$ cat src/rtl/pep_ks_res_cmd_sched.sv
// pep_ks_res_cmd_sched: expands one batch command (wp, rp) into one result
// command per KS block column, bounded by an in-flight credit limit so the
// downstream formatter command FIFO can never overflow.
//
// Optional feature macro: PEP_KS_RES_CMD_SCHED_STATS_EN (statistics counters).
//
// Ports:
//   clk, s_rst                      clock, synchronous active-high reset
//   batch_wp/rp/vld, batch_rdy      batch command input (batch_rdy is combinational)
//   res_cmd_ks_loop/wp/rp/vld, rdy  result command output (registered)
//   res_done                        one credit returned by the formatter
//   reset_cache                     flush: back to IDLE, full credits
//   busy, err                       registered status / one-cycle error pulse
//   stat_batch_cnt, stat_stall_cnt  statistics (0 when the feature is off)
module pep_ks_res_cmd_sched #(
    parameter int unsigned KS_BLOCK_COL_NB = 8,
    parameter int unsigned LBX             = 2,
    parameter int unsigned PTR_W           = 5,
    parameter int unsigned BATCH_PBS_NB    = 8,
    parameter int unsigned MAX_INFLIGHT    = 4,
    parameter int unsigned KS_LOOP_W       = 10
) (
    input  logic                 clk,
    input  logic                 s_rst,
    input  logic [PTR_W-1:0]     batch_wp,
    input  logic [PTR_W-1:0]     batch_rp,
    input  logic                 batch_vld,
    output logic                 batch_rdy,
    output logic [KS_LOOP_W-1:0] res_cmd_ks_loop,
    output logic [PTR_W-1:0]     res_cmd_wp,
    output logic [PTR_W-1:0]     res_cmd_rp,
    output logic                 res_cmd_vld,
    input  logic                 res_cmd_rdy,
    input  logic                 res_done,
    input  logic                 reset_cache,
    output logic                 busy,
    output logic                 err,
    output logic [31:0]          stat_batch_cnt,
    output logic [31:0]          stat_stall_cnt
);

    localparam int unsigned COL_W  = (KS_BLOCK_COL_NB > 1) ? $clog2(KS_BLOCK_COL_NB) : 1;
    localparam int unsigned CRED_W = $clog2(MAX_INFLIGHT + 1);
    localparam logic [COL_W-1:0]  COL_LAST = COL_W'(KS_BLOCK_COL_NB - 1);
    localparam logic [CRED_W-1:0] CRED_MAX = CRED_W'(MAX_INFLIGHT);

    typedef enum logic {
        IDLE  = 1'b0,
        ISSUE = 1'b1
    } state_e;

    state_e                 state, state_nxt;
    logic [COL_W-1:0]       col, col_nxt;
    logic [CRED_W-1:0]      credits, credits_nxt;
    logic [PTR_W-1:0]       wp_nxt, rp_nxt;
    logic [KS_LOOP_W-1:0]   ks_loop_nxt;
    logic                   vld_nxt, err_nxt, busy_nxt;
    logic [PTR_W-1:0]       elt_nb;
    logic                   elt_legal, accept, fire, final_fire, held, done_ok;

    // Handshake decode and element-count legality
    always_comb begin
        elt_nb     = batch_wp - batch_rp;   // modulo 2^PTR_W by construction
        elt_legal  = (elt_nb != '0) && (32'(elt_nb) <= BATCH_PBS_NB);
        batch_rdy  = (state == IDLE) && !reset_cache && !s_rst;
        accept     = batch_vld && batch_rdy;
        fire       = res_cmd_vld && res_cmd_rdy;
        final_fire = fire && (col == COL_LAST);
        held       = res_cmd_vld && !res_cmd_rdy;
        // A return at full credits is only legal if a fire consumes one the same cycle
        done_ok    = res_done && ((credits != CRED_MAX) || fire);
    end

    // Next-state and next-output logic
    always_comb begin
        state_nxt   = state;
        col_nxt     = col;
        credits_nxt = credits;
        wp_nxt      = res_cmd_wp;
        rp_nxt      = res_cmd_rp;
        vld_nxt     = res_cmd_vld;
        err_nxt     = res_done && !done_ok;

        if (fire && !done_ok) begin
            credits_nxt = credits - CRED_W'(1);
        end else if (done_ok && !fire) begin
            credits_nxt = credits + CRED_W'(1);
        end

        case (state)
            IDLE: begin
                vld_nxt = 1'b0;
                if (accept) begin
                    if (elt_legal) begin
                        state_nxt = ISSUE;
                        col_nxt   = '0;
                        wp_nxt    = batch_wp;
                        rp_nxt    = batch_rp;
                        vld_nxt   = (credits_nxt != '0);
                    end else begin
                        err_nxt = 1'b1;
                    end
                end
            end
            ISSUE: begin
                if (final_fire) begin
                    state_nxt = IDLE;
                    col_nxt   = '0;
                    vld_nxt   = 1'b0;
                end else if (held) begin
                    vld_nxt = 1'b1;
                end else begin
                    if (fire) begin
                        col_nxt = col + COL_W'(1);
                    end
                    vld_nxt = (credits_nxt != '0);
                end
            end
            default: begin
                state_nxt = IDLE;
            end
        endcase

        // Flush overrides everything except s_rst; a held command is dropped
        if (reset_cache) begin
            state_nxt   = IDLE;
            col_nxt     = '0;
            credits_nxt = CRED_MAX;
            vld_nxt     = 1'b0;
            err_nxt     = 1'b0;
        end

        ks_loop_nxt = KS_LOOP_W'(32'(col_nxt) * LBX);
        busy_nxt    = (state_nxt != IDLE) || (credits_nxt != CRED_MAX);
    end

    // State and output registers
    always_ff @(posedge clk) begin
        if (s_rst) begin
            state           <= IDLE;
            col             <= '0;
            credits         <= CRED_MAX;
            res_cmd_vld     <= 1'b0;
            res_cmd_ks_loop <= '0;
            res_cmd_wp      <= '0;
            res_cmd_rp      <= '0;
            err             <= 1'b0;
            busy            <= 1'b0;
        end else begin
            state           <= state_nxt;
            col             <= col_nxt;
            credits         <= credits_nxt;
            res_cmd_vld     <= vld_nxt;
            res_cmd_ks_loop <= ks_loop_nxt;
            res_cmd_wp      <= wp_nxt;
            res_cmd_rp      <= rp_nxt;
            err             <= err_nxt;
            busy            <= busy_nxt;
        end
    end

`ifdef PEP_KS_RES_CMD_SCHED_STATS_EN
    logic stall_cycle;
    logic batch_done;

    always_comb begin
        stall_cycle = (state == ISSUE) && ((credits == '0) || held);
        batch_done  = final_fire && !reset_cache;
    end

    // Saturating statistics; only s_rst clears them
    always_ff @(posedge clk) begin
        if (s_rst) begin
            stat_batch_cnt <= '0;
            stat_stall_cnt <= '0;
        end else begin
            if (batch_done && (stat_batch_cnt != '1)) begin
                stat_batch_cnt <= stat_batch_cnt + 32'(1);
            end
            if (stall_cycle && (stat_stall_cnt != '1)) begin
                stat_stall_cnt <= stat_stall_cnt + 32'(1);
            end
        end
    end
`else
    assign stat_batch_cnt = '0;
    assign stat_stall_cnt = '0;
`endif

endmodule

$ cat config.mk
export PLATFORM = ihp-sg13g2
export DESIGN_NAME = pep_ks_res_cmd_sched
export DESIGN_NICKNAME = d
export VERILOG_FILES = /design/src/rtl/pep_ks_res_cmd_sched.sv
export SDC_FILE = /design/constraint.sdc
export NUM_CORES = 1
export LEC_CHECK = 0
export ABC_AREA = 0
export BUFFER_PORTS_ARGS = -buffer_cell sg13g2_buf_2
export CAP_MARGIN = 20
export CORE_MARGIN = 18
export CORE_UTILIZATION = 46
export CTS_BUF_LIST = sg13g2_buf_4
export CTS_CLUSTER_DIAMETER = 150
export DETAILED_ROUTE_END_ITERATION = 6
export MAX_ROUTING_LAYER = Metal4
export PLACE_DENSITY = 0.83
export SYNTH_ARGS = -nofsm -noshare
export SYNTH_HDL_FRONTEND = slang
export SYNTH_SLANG_ARGS = --single-unit
$ cat constraint.sdc
create_clock -name clk -period 1.4 [get_ports clk]
set_input_delay 0.07 -clock clk [delete_from_list [all_inputs] [get_ports clk]]
set_output_delay 0.07 -clock clk [all_outputs]
set_load 0.05 [all_outputs]
==> results of run 1 <==
## sequential cells by signal, indices dropped and copies added (netlist names)
| register | flops |
|---|---|
| res_cmd_rp | 5 |
| res_cmd_vld | 1 |
| state | 1 |
| credits | 3 |
| col | 3 |
| busy | 1 |
| err | 1 |
| res_cmd_wp | 5 |
## cell usage after synthesis (all sizes together)
master	count
nand3	5
tielo	1
inv	6
nand4	4
nand2	11
tiehi	1
a221oi	2
a22oi	1
a21oi	13
buf	77
mux2	8
o21ai	9
and2	1
nand2b	6
nor3	5
and4	2
nor2b	15
or2	5
xnor2	4
or3	1
nand3b	3
nor2	6
dfrbpq	20
nor4	2
## cell type report
class,instances,area [sq um]
multi-input combinational,103,1080
sequential,20,980
tie,91,660
inverter,6,32.7
clock buffer,5,72.6
fill,316,2260
timing repair buffer,39,359
## routing by layer
metal	routed length [um]	vias to the layer above	track usage (%)
Metal5	0	-	-
Metal3	2690	16	10.5
Metal4	65	0	0
Metal1	-	651	-
Metal2	2930	522	14.4
## stage by stage
stage          total power, mW  setup slack [ps]  utilization (%)  area (sq um)  hold slack [ps]
2_1_floorplan             1.09               265                -          3330              189
5_1_grt                   1.39              38.3             58.5          3190             56.5
4_1_cts                   1.34               162             58.5          3190             61.7
3_5_place_dp              1.09               189             57.2          3110              254
6_report                  1.35               154             58.5          3190             59.3
3_3_place_gp              1.09               202             57.2          3110              247
## worst max-delay path, cell delays in order, from the launching register on
cell      delay [ps]
dfrbpq_1         240
nor2b_1          120
nand2_2          100
nor4_2           190
a21oi_2          130
buf_2            130
mux2_1           140
nor2b_1           90
## kinds of logic (layout without fill, tap and decap cells)
group,Yosys count,count (layout)
compound gates,25,25
flops,20,20
other cells,2,91
xor+xnor,4,4
simple gates,66,66
buf+inv,83,50
mux,8,8
## final timing paths
| kind | end | slack, ps | from | cells after the start |
|---|---|---|---|---|
| worst max-delay path | res_cmd_wp[2] | 150 | state | 7 |
| worst max register to register | res_cmd_wp[2] | 150 | state | 7 |
| worst min register to register | res_cmd_wp[1] | 310 | res_cmd_wp[1] | 2 |
| worst min-delay path | res_cmd_rp[3] | 60 | s_rst | 2 |
## power groups by stage
stage | Sequential, mW | Combinational, mW | Clock, mW
floorplan | 0.809 | 0.285 | 0
global placement | 0.794 | 0.297 | 0
detailed placement | 0.794 | 0.299 | 0
CTS | 0.785 | 0.300 | 0.257
global route | 0.785 | 0.330 | 0.278
finish | 0.786 | 0.310 | 0.250
==> results by group, run 1 <==
Clock network
  – Clk buf depth: 2
  – Reg clk slew, reported paths: 40 ps
  – Post-cts sizing count: 0
  – Clock latency on the worst-skew pair: 190 ps
  – # clock sinks: 20
  – CTS tree: built
  – Hold Buf Count CTS: 0
  – CTS root buf: buf_4
  – H-tree levels: 2
  – Post-CTS Setup Bufs: 0
  – Num CTS Buffers: 5

Route
  – Iteration-0 DRC Markers: 72
  – Post-route DRC: 0
  – Vias post-DR: 1189
  – Pre-antenna DRT Iters: 4
  – Post-route antenna net violation count: 0
  – Routed length per instance: 21.5 um
  – Routed vias/inst: 4.50
  – Final WL: 5690 um

Worst setup path
  – WS Path Type: reg -> reg
  – Crit-path max FO: 7
  – Setup crit end kind: flop
  – Crit path DAT: 1310 ps
  – Crit path launch type: flop
  – Worst EP required: 1460 ps

Power
  – P_int: 961 uW
  – Logic pwr share: 23.0%
  – NetSw: 384 uW
  – Share of power burned in the clock network: 18.6%
  – Reg power frac: 58.4%
  – Peak supply drop: 3.66 mV
  – Switch share: 28.5%
  – Pwr/cell area: 422 nW/um^2
  – Static Leak: 151 nW

Yosys
  – Synth top area share: 36.5%
  – Area leader, netlist: dfrbpq_1
  – Post-synthesis xor/xnor area fraction: 2.16%
  – YS warnings: 1
  – Synthesized cell area: 2680 sq um
  – Register area share after synthesis: 36.5%
  – Post-synthesis mux area share: 5.41%
  – Largest family of logic cells by synthesized area: simple AND/OR/NAND/NOR gates
  – Area contributors post-synth: dfrbpq_1 (37%), buf_1 (21%), mux2_1 (5.4%)
  – Mean area per synthesized cell: 12.9 sq um
  – Compound-Gate Fraction of Synth Area: 9.13%
  – Post-synthesis instance total: 208
  – Yosys reg bits: 20
  – Synth cell types: 28
  – Simple-Gate Fraction of Synth Area: 23.6%

Die
  – Die area: 12600 sq um
  – N_taps: 0
  – Core area: 5450 sq um
  – Placement row count: 19
  – Initial Util: 49.3%
  – I/O pins: 104
  – Die width: 112 um
  – Die Y: 112 um

Layout
  – Syn-to-layout area delta: 18.7%
  – # diodes: 0
  – Non-filler instance count after layout: 264
  – Layout cell share with drive strength beyond 1: 16.7%
  – Most common cell after layout, fill and taps aside: tielo
  – Final Net Count: 282
  – Most frequent cells in the layout: tielo (71), buf_2 (33), dfrbpq_1 (20), tiehi (20), nor2b_1 (14)

STA
  – Min Clock Period, post-route: 1250 ps
  – Max-fanout violation count: 0
  – Fmax: 803 MHz
  – Final Skew: 4.86 ps
  – RSZ-0062 raised after global routing: false
  – Max-slew violation count: 0
  – Setup TNS Final: 0 ps
  – Final Hold Vio Count: 0
  – Slew at the pin with the worst max-slew slack: 238 ps
  – Fin crit share: 89.0%
  – Worst slew margin: 90.5%
  – Setup violations, final: 0

Min path
  – Min-Delay Path Class: in -> reg

Place
  – Port bufs: 32
  – DP Cell Count: 259
  – Post-DP HPWL: 4900 um
  – GPL Wtd Cong: 0.699

Flow run
  – Max-cap violation count: 0

GRT
  – Gr usage total: 8.50%
  – Initial antenna violation count: 0
  – Gr ovfl total: 0
  – Vias in the first global route: 1278
  – First-pass GRT wire length: 8380 um
  – Largest net degree at the start of global routing: 9

Run status
  – Outcome: completed
Power figures use the tool's default switching activity.
==> run 2, diff against run 1 <==
--- a/config.mk
+++ b/config.mk
@@ -8,11 +8,12 @@
 export ABC_AREA = 0
 export BUFFER_PORTS_ARGS = -buffer_cell sg13g2_buf_2
 export CAP_MARGIN = 20
-export CORE_MARGIN = 18
+export CORE_MARGIN = 25
 export CORE_UTILIZATION = 46
 export CTS_BUF_LIST = sg13g2_buf_4
 export CTS_CLUSTER_DIAMETER = 150
 export DETAILED_ROUTE_END_ITERATION = 6
+export HOLD_SLACK_MARGIN = 0.08
 export MAX_ROUTING_LAYER = Metal4
 export PLACE_DENSITY = 0.83
 export SYNTH_ARGS = -nofsm -noshare
==> results by group, run 2 (same netlist as run 1, synthesis figures left out) <==
Clock network
  – CTS root buf: buf_4
  – Clk buf depth: 2
  – # clock sinks: 20
  – CTS tree: built
  – Post-CTS Setup Bufs: 0
  – Reg clk slew, reported paths: 40 ps
  – Hold Buf Count CTS: 0
  – Clock latency on the worst-skew pair: 180 ps
  – Num CTS Buffers: 5
  – H-tree levels: 2
  – Post-cts sizing count: 0

Power
  – Static Leak: 150 nW
  – Peak supply drop: 3.24 mV
  – Pwr/cell area: 426 nW/um^2
  – Overall power: 1.35 mW

Route
  – Routed vias/inst: 4.42
  – Post-route antenna net violation count: 0
  – Iteration-0 DRC Markers: 83
  – Wire length on Metal3: 2950 um
  – Vias post-DR: 1167
  – Final WL: 6460 um
  – Routed length per instance: 24.5 um
  – Wl on Metal2: 3410 um
  – Pre-antenna DRT Iters: 4
  – Post-route DRC: 0
  – Metal4 WL: 105 um

GRT
  – Metal3 global-route usage: 8.67%
  – GRT Max-Usage Layer: Metal2
  – Gr ovfl total: 0
  – GR Layer Usage Metal4: 0%
  – Gr usage total: 7.49%
  – First-pass GRT wire length: 8990 um
  – Largest net degree at the start of global routing: 9
  – Initial antenna violation count: 0
  – Metal2 global-route usage: 13.4%
  – Vias in the first global route: 1236

Die
  – Die Y: 126 um
  – Initial Util: 49.3%
  – Die width: 126 um
  – Die area: 16000 sq um
  – N_taps: 0
  – Core area: 5450 sq um
  – I/O pins: 104
  – Placement row count: 19

Layout
  – Most common cell after layout, fill and taps aside: tielo
  – Biggest registers after layout: res_cmd_rp: 5 flops, res_cmd_wp: 5 flops
  – Layout cell share with drive strength beyond 1: 16.3%
  – Syn-to-layout area delta: 18.1%
  – Final Net Count: 282
  – # diodes: 0
  – Register Area: 980 sq um
  – Footprint of the multi-input gates: 1080 sq um
  – Fillers: 318
  – Most frequent cells in the layout: tielo (71), buf_2 (33), dfrbpq_1 (20), tiehi (20), nor2b_1 (14)

Place
  – Post-place setup slack: 200 ps
  – Post-DP HPWL: 5680 um
  – Port bufs: 32
  – GPL Wtd Cong: 0.697

Run status
  – Outcome: completed

STA
  – Final Hold Vio Count: 0
  – RSZ-0062 raised after global routing: false
  – Setup TNS Final: 0 ps
  – Slew at the pin with the worst max-slew slack: 217 ps
  – Final Skew: 3.32 ps
  – Min Clock Period, post-route: 1240 ps
  – Max-slew violation count: 0
  – Fin crit share: 88.5%
  – Fmax: 807 MHz
  – Setup violations, final: 0
  – Max-fanout violation count: 0
  – Final WS setup: 161 ps
  – Worst slew margin: 91.4%

Worst setup path
  – Crit path launch type: flop
  – Crit-path max FO: 7
  – Setup crit end kind: flop
  – Worst EP required: 1450 ps
  – WS Path Type: reg -> reg
  – Crit path DAT: 1290 ps

Min path
  – Min-Delay Path Class: in -> reg

Flow run
  – Max-cap violation count: 0
-- run 2: cell count changes in the layout (fill, tap and decap cells not counted) --
| cell | previous run | this run |
|---|---|---|
| buf_1 | 5 | 6 |
| buf_8 | 1 | 0 |
-- run 2: routing by layer --
metal   part of all wire, %  up-vias
Metal1                    -      649
Metal2                   53      491
Metal3                   46       27
Metal4                  1.6        0
Metal5                    0        -
-- run 2: critical path: stages (launching register included) --
cell      delay, ps
dfrbpq_1        240
nor2b_1         120
nand2_2          90
nor4_2          190
a21oi_2         120
buf_1           170
or2_1           130
a21oi_1          60
-- run 2: power by group --
| group | switching [mW] | internal [mW] | total (mW) |
|---|---|---|---|
| clock | 0.120 | 0.131 | 0.252 |
| sequential | 0.00412 | 0.781 | 0.786 |
| combinational | 0.264 | 0.0474 | 0.312 |
-- run 2: metrics by stage --
stage	utilization [%]	cell area (sq um)	hold WS (ps)	cells
finish	58.2	3170	84.6	264
global route	58.2	3170	92.4	264
CTS	58.2	3170	81.2	264
detailed placement	56.9	3100	272	259
global placement	56.9	3100	273	259
floorplan	-	3330	189	297
-- run 2: layout make-up --
cell class	instances	area share, %
Multi-Input combinational cell	103	34.1
Sequential cell	20	30.9
Tie cell	91	20.8
Timing Repair Buffer	39	10.8
Clock buffer	5	2.29
Inverter	6	1.03
-- run 2: final timing paths --
check	startpoint	slack (ps)	to	cells after the start
worst max-delay path	state	160	res_cmd_wp[1]	7
worst min register to register	res_cmd_wp[1]	310	res_cmd_wp[1]	2
worst max register to register	state	160	res_cmd_wp[1]	7
worst min-delay path	reset_cache	80	credits[2]	3
==> run 3, diff against run 2 <==
--- a/config.mk
+++ b/config.mk
@@ -16,6 +16,7 @@
 export HOLD_SLACK_MARGIN = 0.08
 export MAX_ROUTING_LAYER = Metal4
 export PLACE_DENSITY = 0.83
+export REMOVE_ABC_BUFFERS = 1
 export SYNTH_ARGS = -nofsm -noshare
 export SYNTH_HDL_FRONTEND = slang
 export SYNTH_SLANG_ARGS = --single-unit
==> results by group, run 3 (same netlist as run 1, synthesis figures left out) <==
STA
  – Setup TNS Final: 0 ps
  – Final Skew: 1.28 ps
  – Min Clock Period, post-route: 1290 ps
  – Setup violations, final: 0
  – Max-fanout violation count: 0
  – Fmax: 778 MHz
  – Final WS setup: 114 ps
  – Slew at the pin with the worst max-slew slack: 201 ps
  – Final Hold Vio Count: 0
  – Fin crit share: 91.8%
  – Worst slew margin: 92.0%
  – RSZ-0062 raised after global routing: false
  – Max-slew violation count: 0

Layout
  – Biggest registers after layout: res_cmd_rp: 5 flops, res_cmd_wp: 5 flops
  – Final Net Count: 286
  – Syn-to-layout area delta: 19.7%
  – Footprint of the multi-input gates: 1080 sq um
  – Most common cell after layout, fill and taps aside: tielo
  – Layout cell share with drive strength beyond 1: 16.0%
  – Fillers: 308
  – # diodes: 0
  – Register Area: 980 sq um
  – Most frequent cells in the layout: tielo (71), buf_2 (32), dfrbpq_1 (20), tiehi (20), nor2b_1 (14)

Route
  – Routed vias/inst: 4.41
  – Routed length per instance: 23.3 um
  – Post-route DRC: 0
  – Iteration-0 DRC Markers: 42
  – Pre-antenna DRT Iters: 4
  – Post-route antenna net violation count: 0
  – Vias post-DR: 1182
  – Final WL: 6230 um

Place
  – GPL Wtd Cong: 0.674
  – Post-DP HPWL: 5510 um
  – Post-place setup slack: 169 ps
  – Port bufs: 32

Min path
  – Min-Delay Path Class: in -> reg
  – Hold_sp: reset_cache
  – Hold depth: 3
  – Worst-case hold path end point: credits[2]

Worst setup path
  – R2R Setup Slk: 230 ps
  – Setup crit end kind: flop
  – Reg2reg end: res_cmd_wp[2]
  – Critical path, cell by cell: dlygate4sd3_1 -> buf_2 -> nor2_1 -> nand2_2 -> nor4_2 -> a21oi_2 -> buf_1 -> mux2_1 -> nor2b_1
  – Worst r2r src: state
  – Reg2reg path depth: 7
  – Crit path launch type: primary input
  – Worst EP required: 1470 ps
  – Crit path DAT: 1350 ps
  – Crit-path max FO: 6
  – WS Path Type: in -> reg
  – Crit path largest cell delay: 360 ps
  – Slowest CP cell: dlygate4sd3_1

GRT
  – Gr ovfl total: 0
  – Initial antenna violation count: 0
  – Vias in the first global route: 1235
  – Gr usage total: 7.17%
  – Largest net degree at the start of global routing: 9
  – First-pass GRT wire length: 8820 um

Power
  – Pwr/cell area: 421 nW/um^2
  – Peak supply drop: 4.80 mV
  – Overall power: 1.35 mW
  – Static Leak: 152 nW

Clock network
  – # clock sinks: 20
  – CTS root buf: buf_4
  – Post-cts sizing count: 0
  – Clock latency on the worst-skew pair: 190 ps
  – H-tree levels: 2
  – CTS tree: built
  – Clk buf depth: 2
  – Reg clk slew, reported paths: 40 ps
  – Num CTS Buffers: 5

Die
  – Die Y: 126 um
  – N_taps: 0
  – I/O pins: 104
  – Die width: 126 um
  – Placement row count: 19
  – Core area: 5450 sq um
  – Die area: 16000 sq um
  – Initial Util: 49.3%

Flow run
  – Max-cap violation count: 0

Run status
  – Outcome: completed
run 3: worst max-delay path, delay by kind of cell:
kind	cells	cell delay (ps)
multiplexers	1	150
buffers and inverters	3	590
AO/OA/AOI/OAI	1	70
AND/OR/NAND/NOR	4	480
run 3: layer usage:
metal / global-route usage (%) / vias up / wire (um)
Metal1: - / 662 / -
Metal2: 12.1 / 516 / 3090
Metal3: 8.87 / 4 / 3140
Metal4: 0 / 0 / 9
Metal5: - / - / 0
run 3: worst max path at each step:
stage	start	end	slack, ps	cells after the start
2_1_floorplan	res_cmd_vld	res_cmd_vld	320	5
3_3_place_gp	batch_rp[4]	res_cmd_rp[1]	250	8
3_5_place_dp	state	res_cmd_rp[1]	170	7
4_1_cts	s_rst	res_cmd_rp[1]	30	9
5_1_grt	s_rst	res_cmd_rp[0]	30	9
6_report	s_rst	res_cmd_wp[2]	110	9
run 3: stage by stage:
step                utilization [%]  hold slack (ps)  cells  cell area [sq um]
global placement               57.0              246    260               3100
finish                         59.0             87.6    268               3210
global route                   59.0             88.3    268               3210
CTS                            58.6             82.7    266               3190
floorplan                         -              123    220               2750
detailed placement             57.0              235    260               3100
run 3: what timing repair did:
action                     CTS  global route
setup buffers                0             2
hold endpoints to repair     3             0
hold buffers                 1             0
setup endpoints to repair    0             2
run 3: power breakdown:
part	switching, mW	total, mW	internal, mW
sequential	0.00369	0.785	0.782
combinational	0.264	0.314	0.0500
clock	0.120	0.252	0.131
run 3: final cells by class:
type | count | area share, %
tie | 91 | 20.6
inverter | 6 | 1.02
timing repair buffer | 43 | 12.0
clock buffer | 5 | 2.26
sequential | 20 | 30.5
multi-input combinational | 103 | 33.7
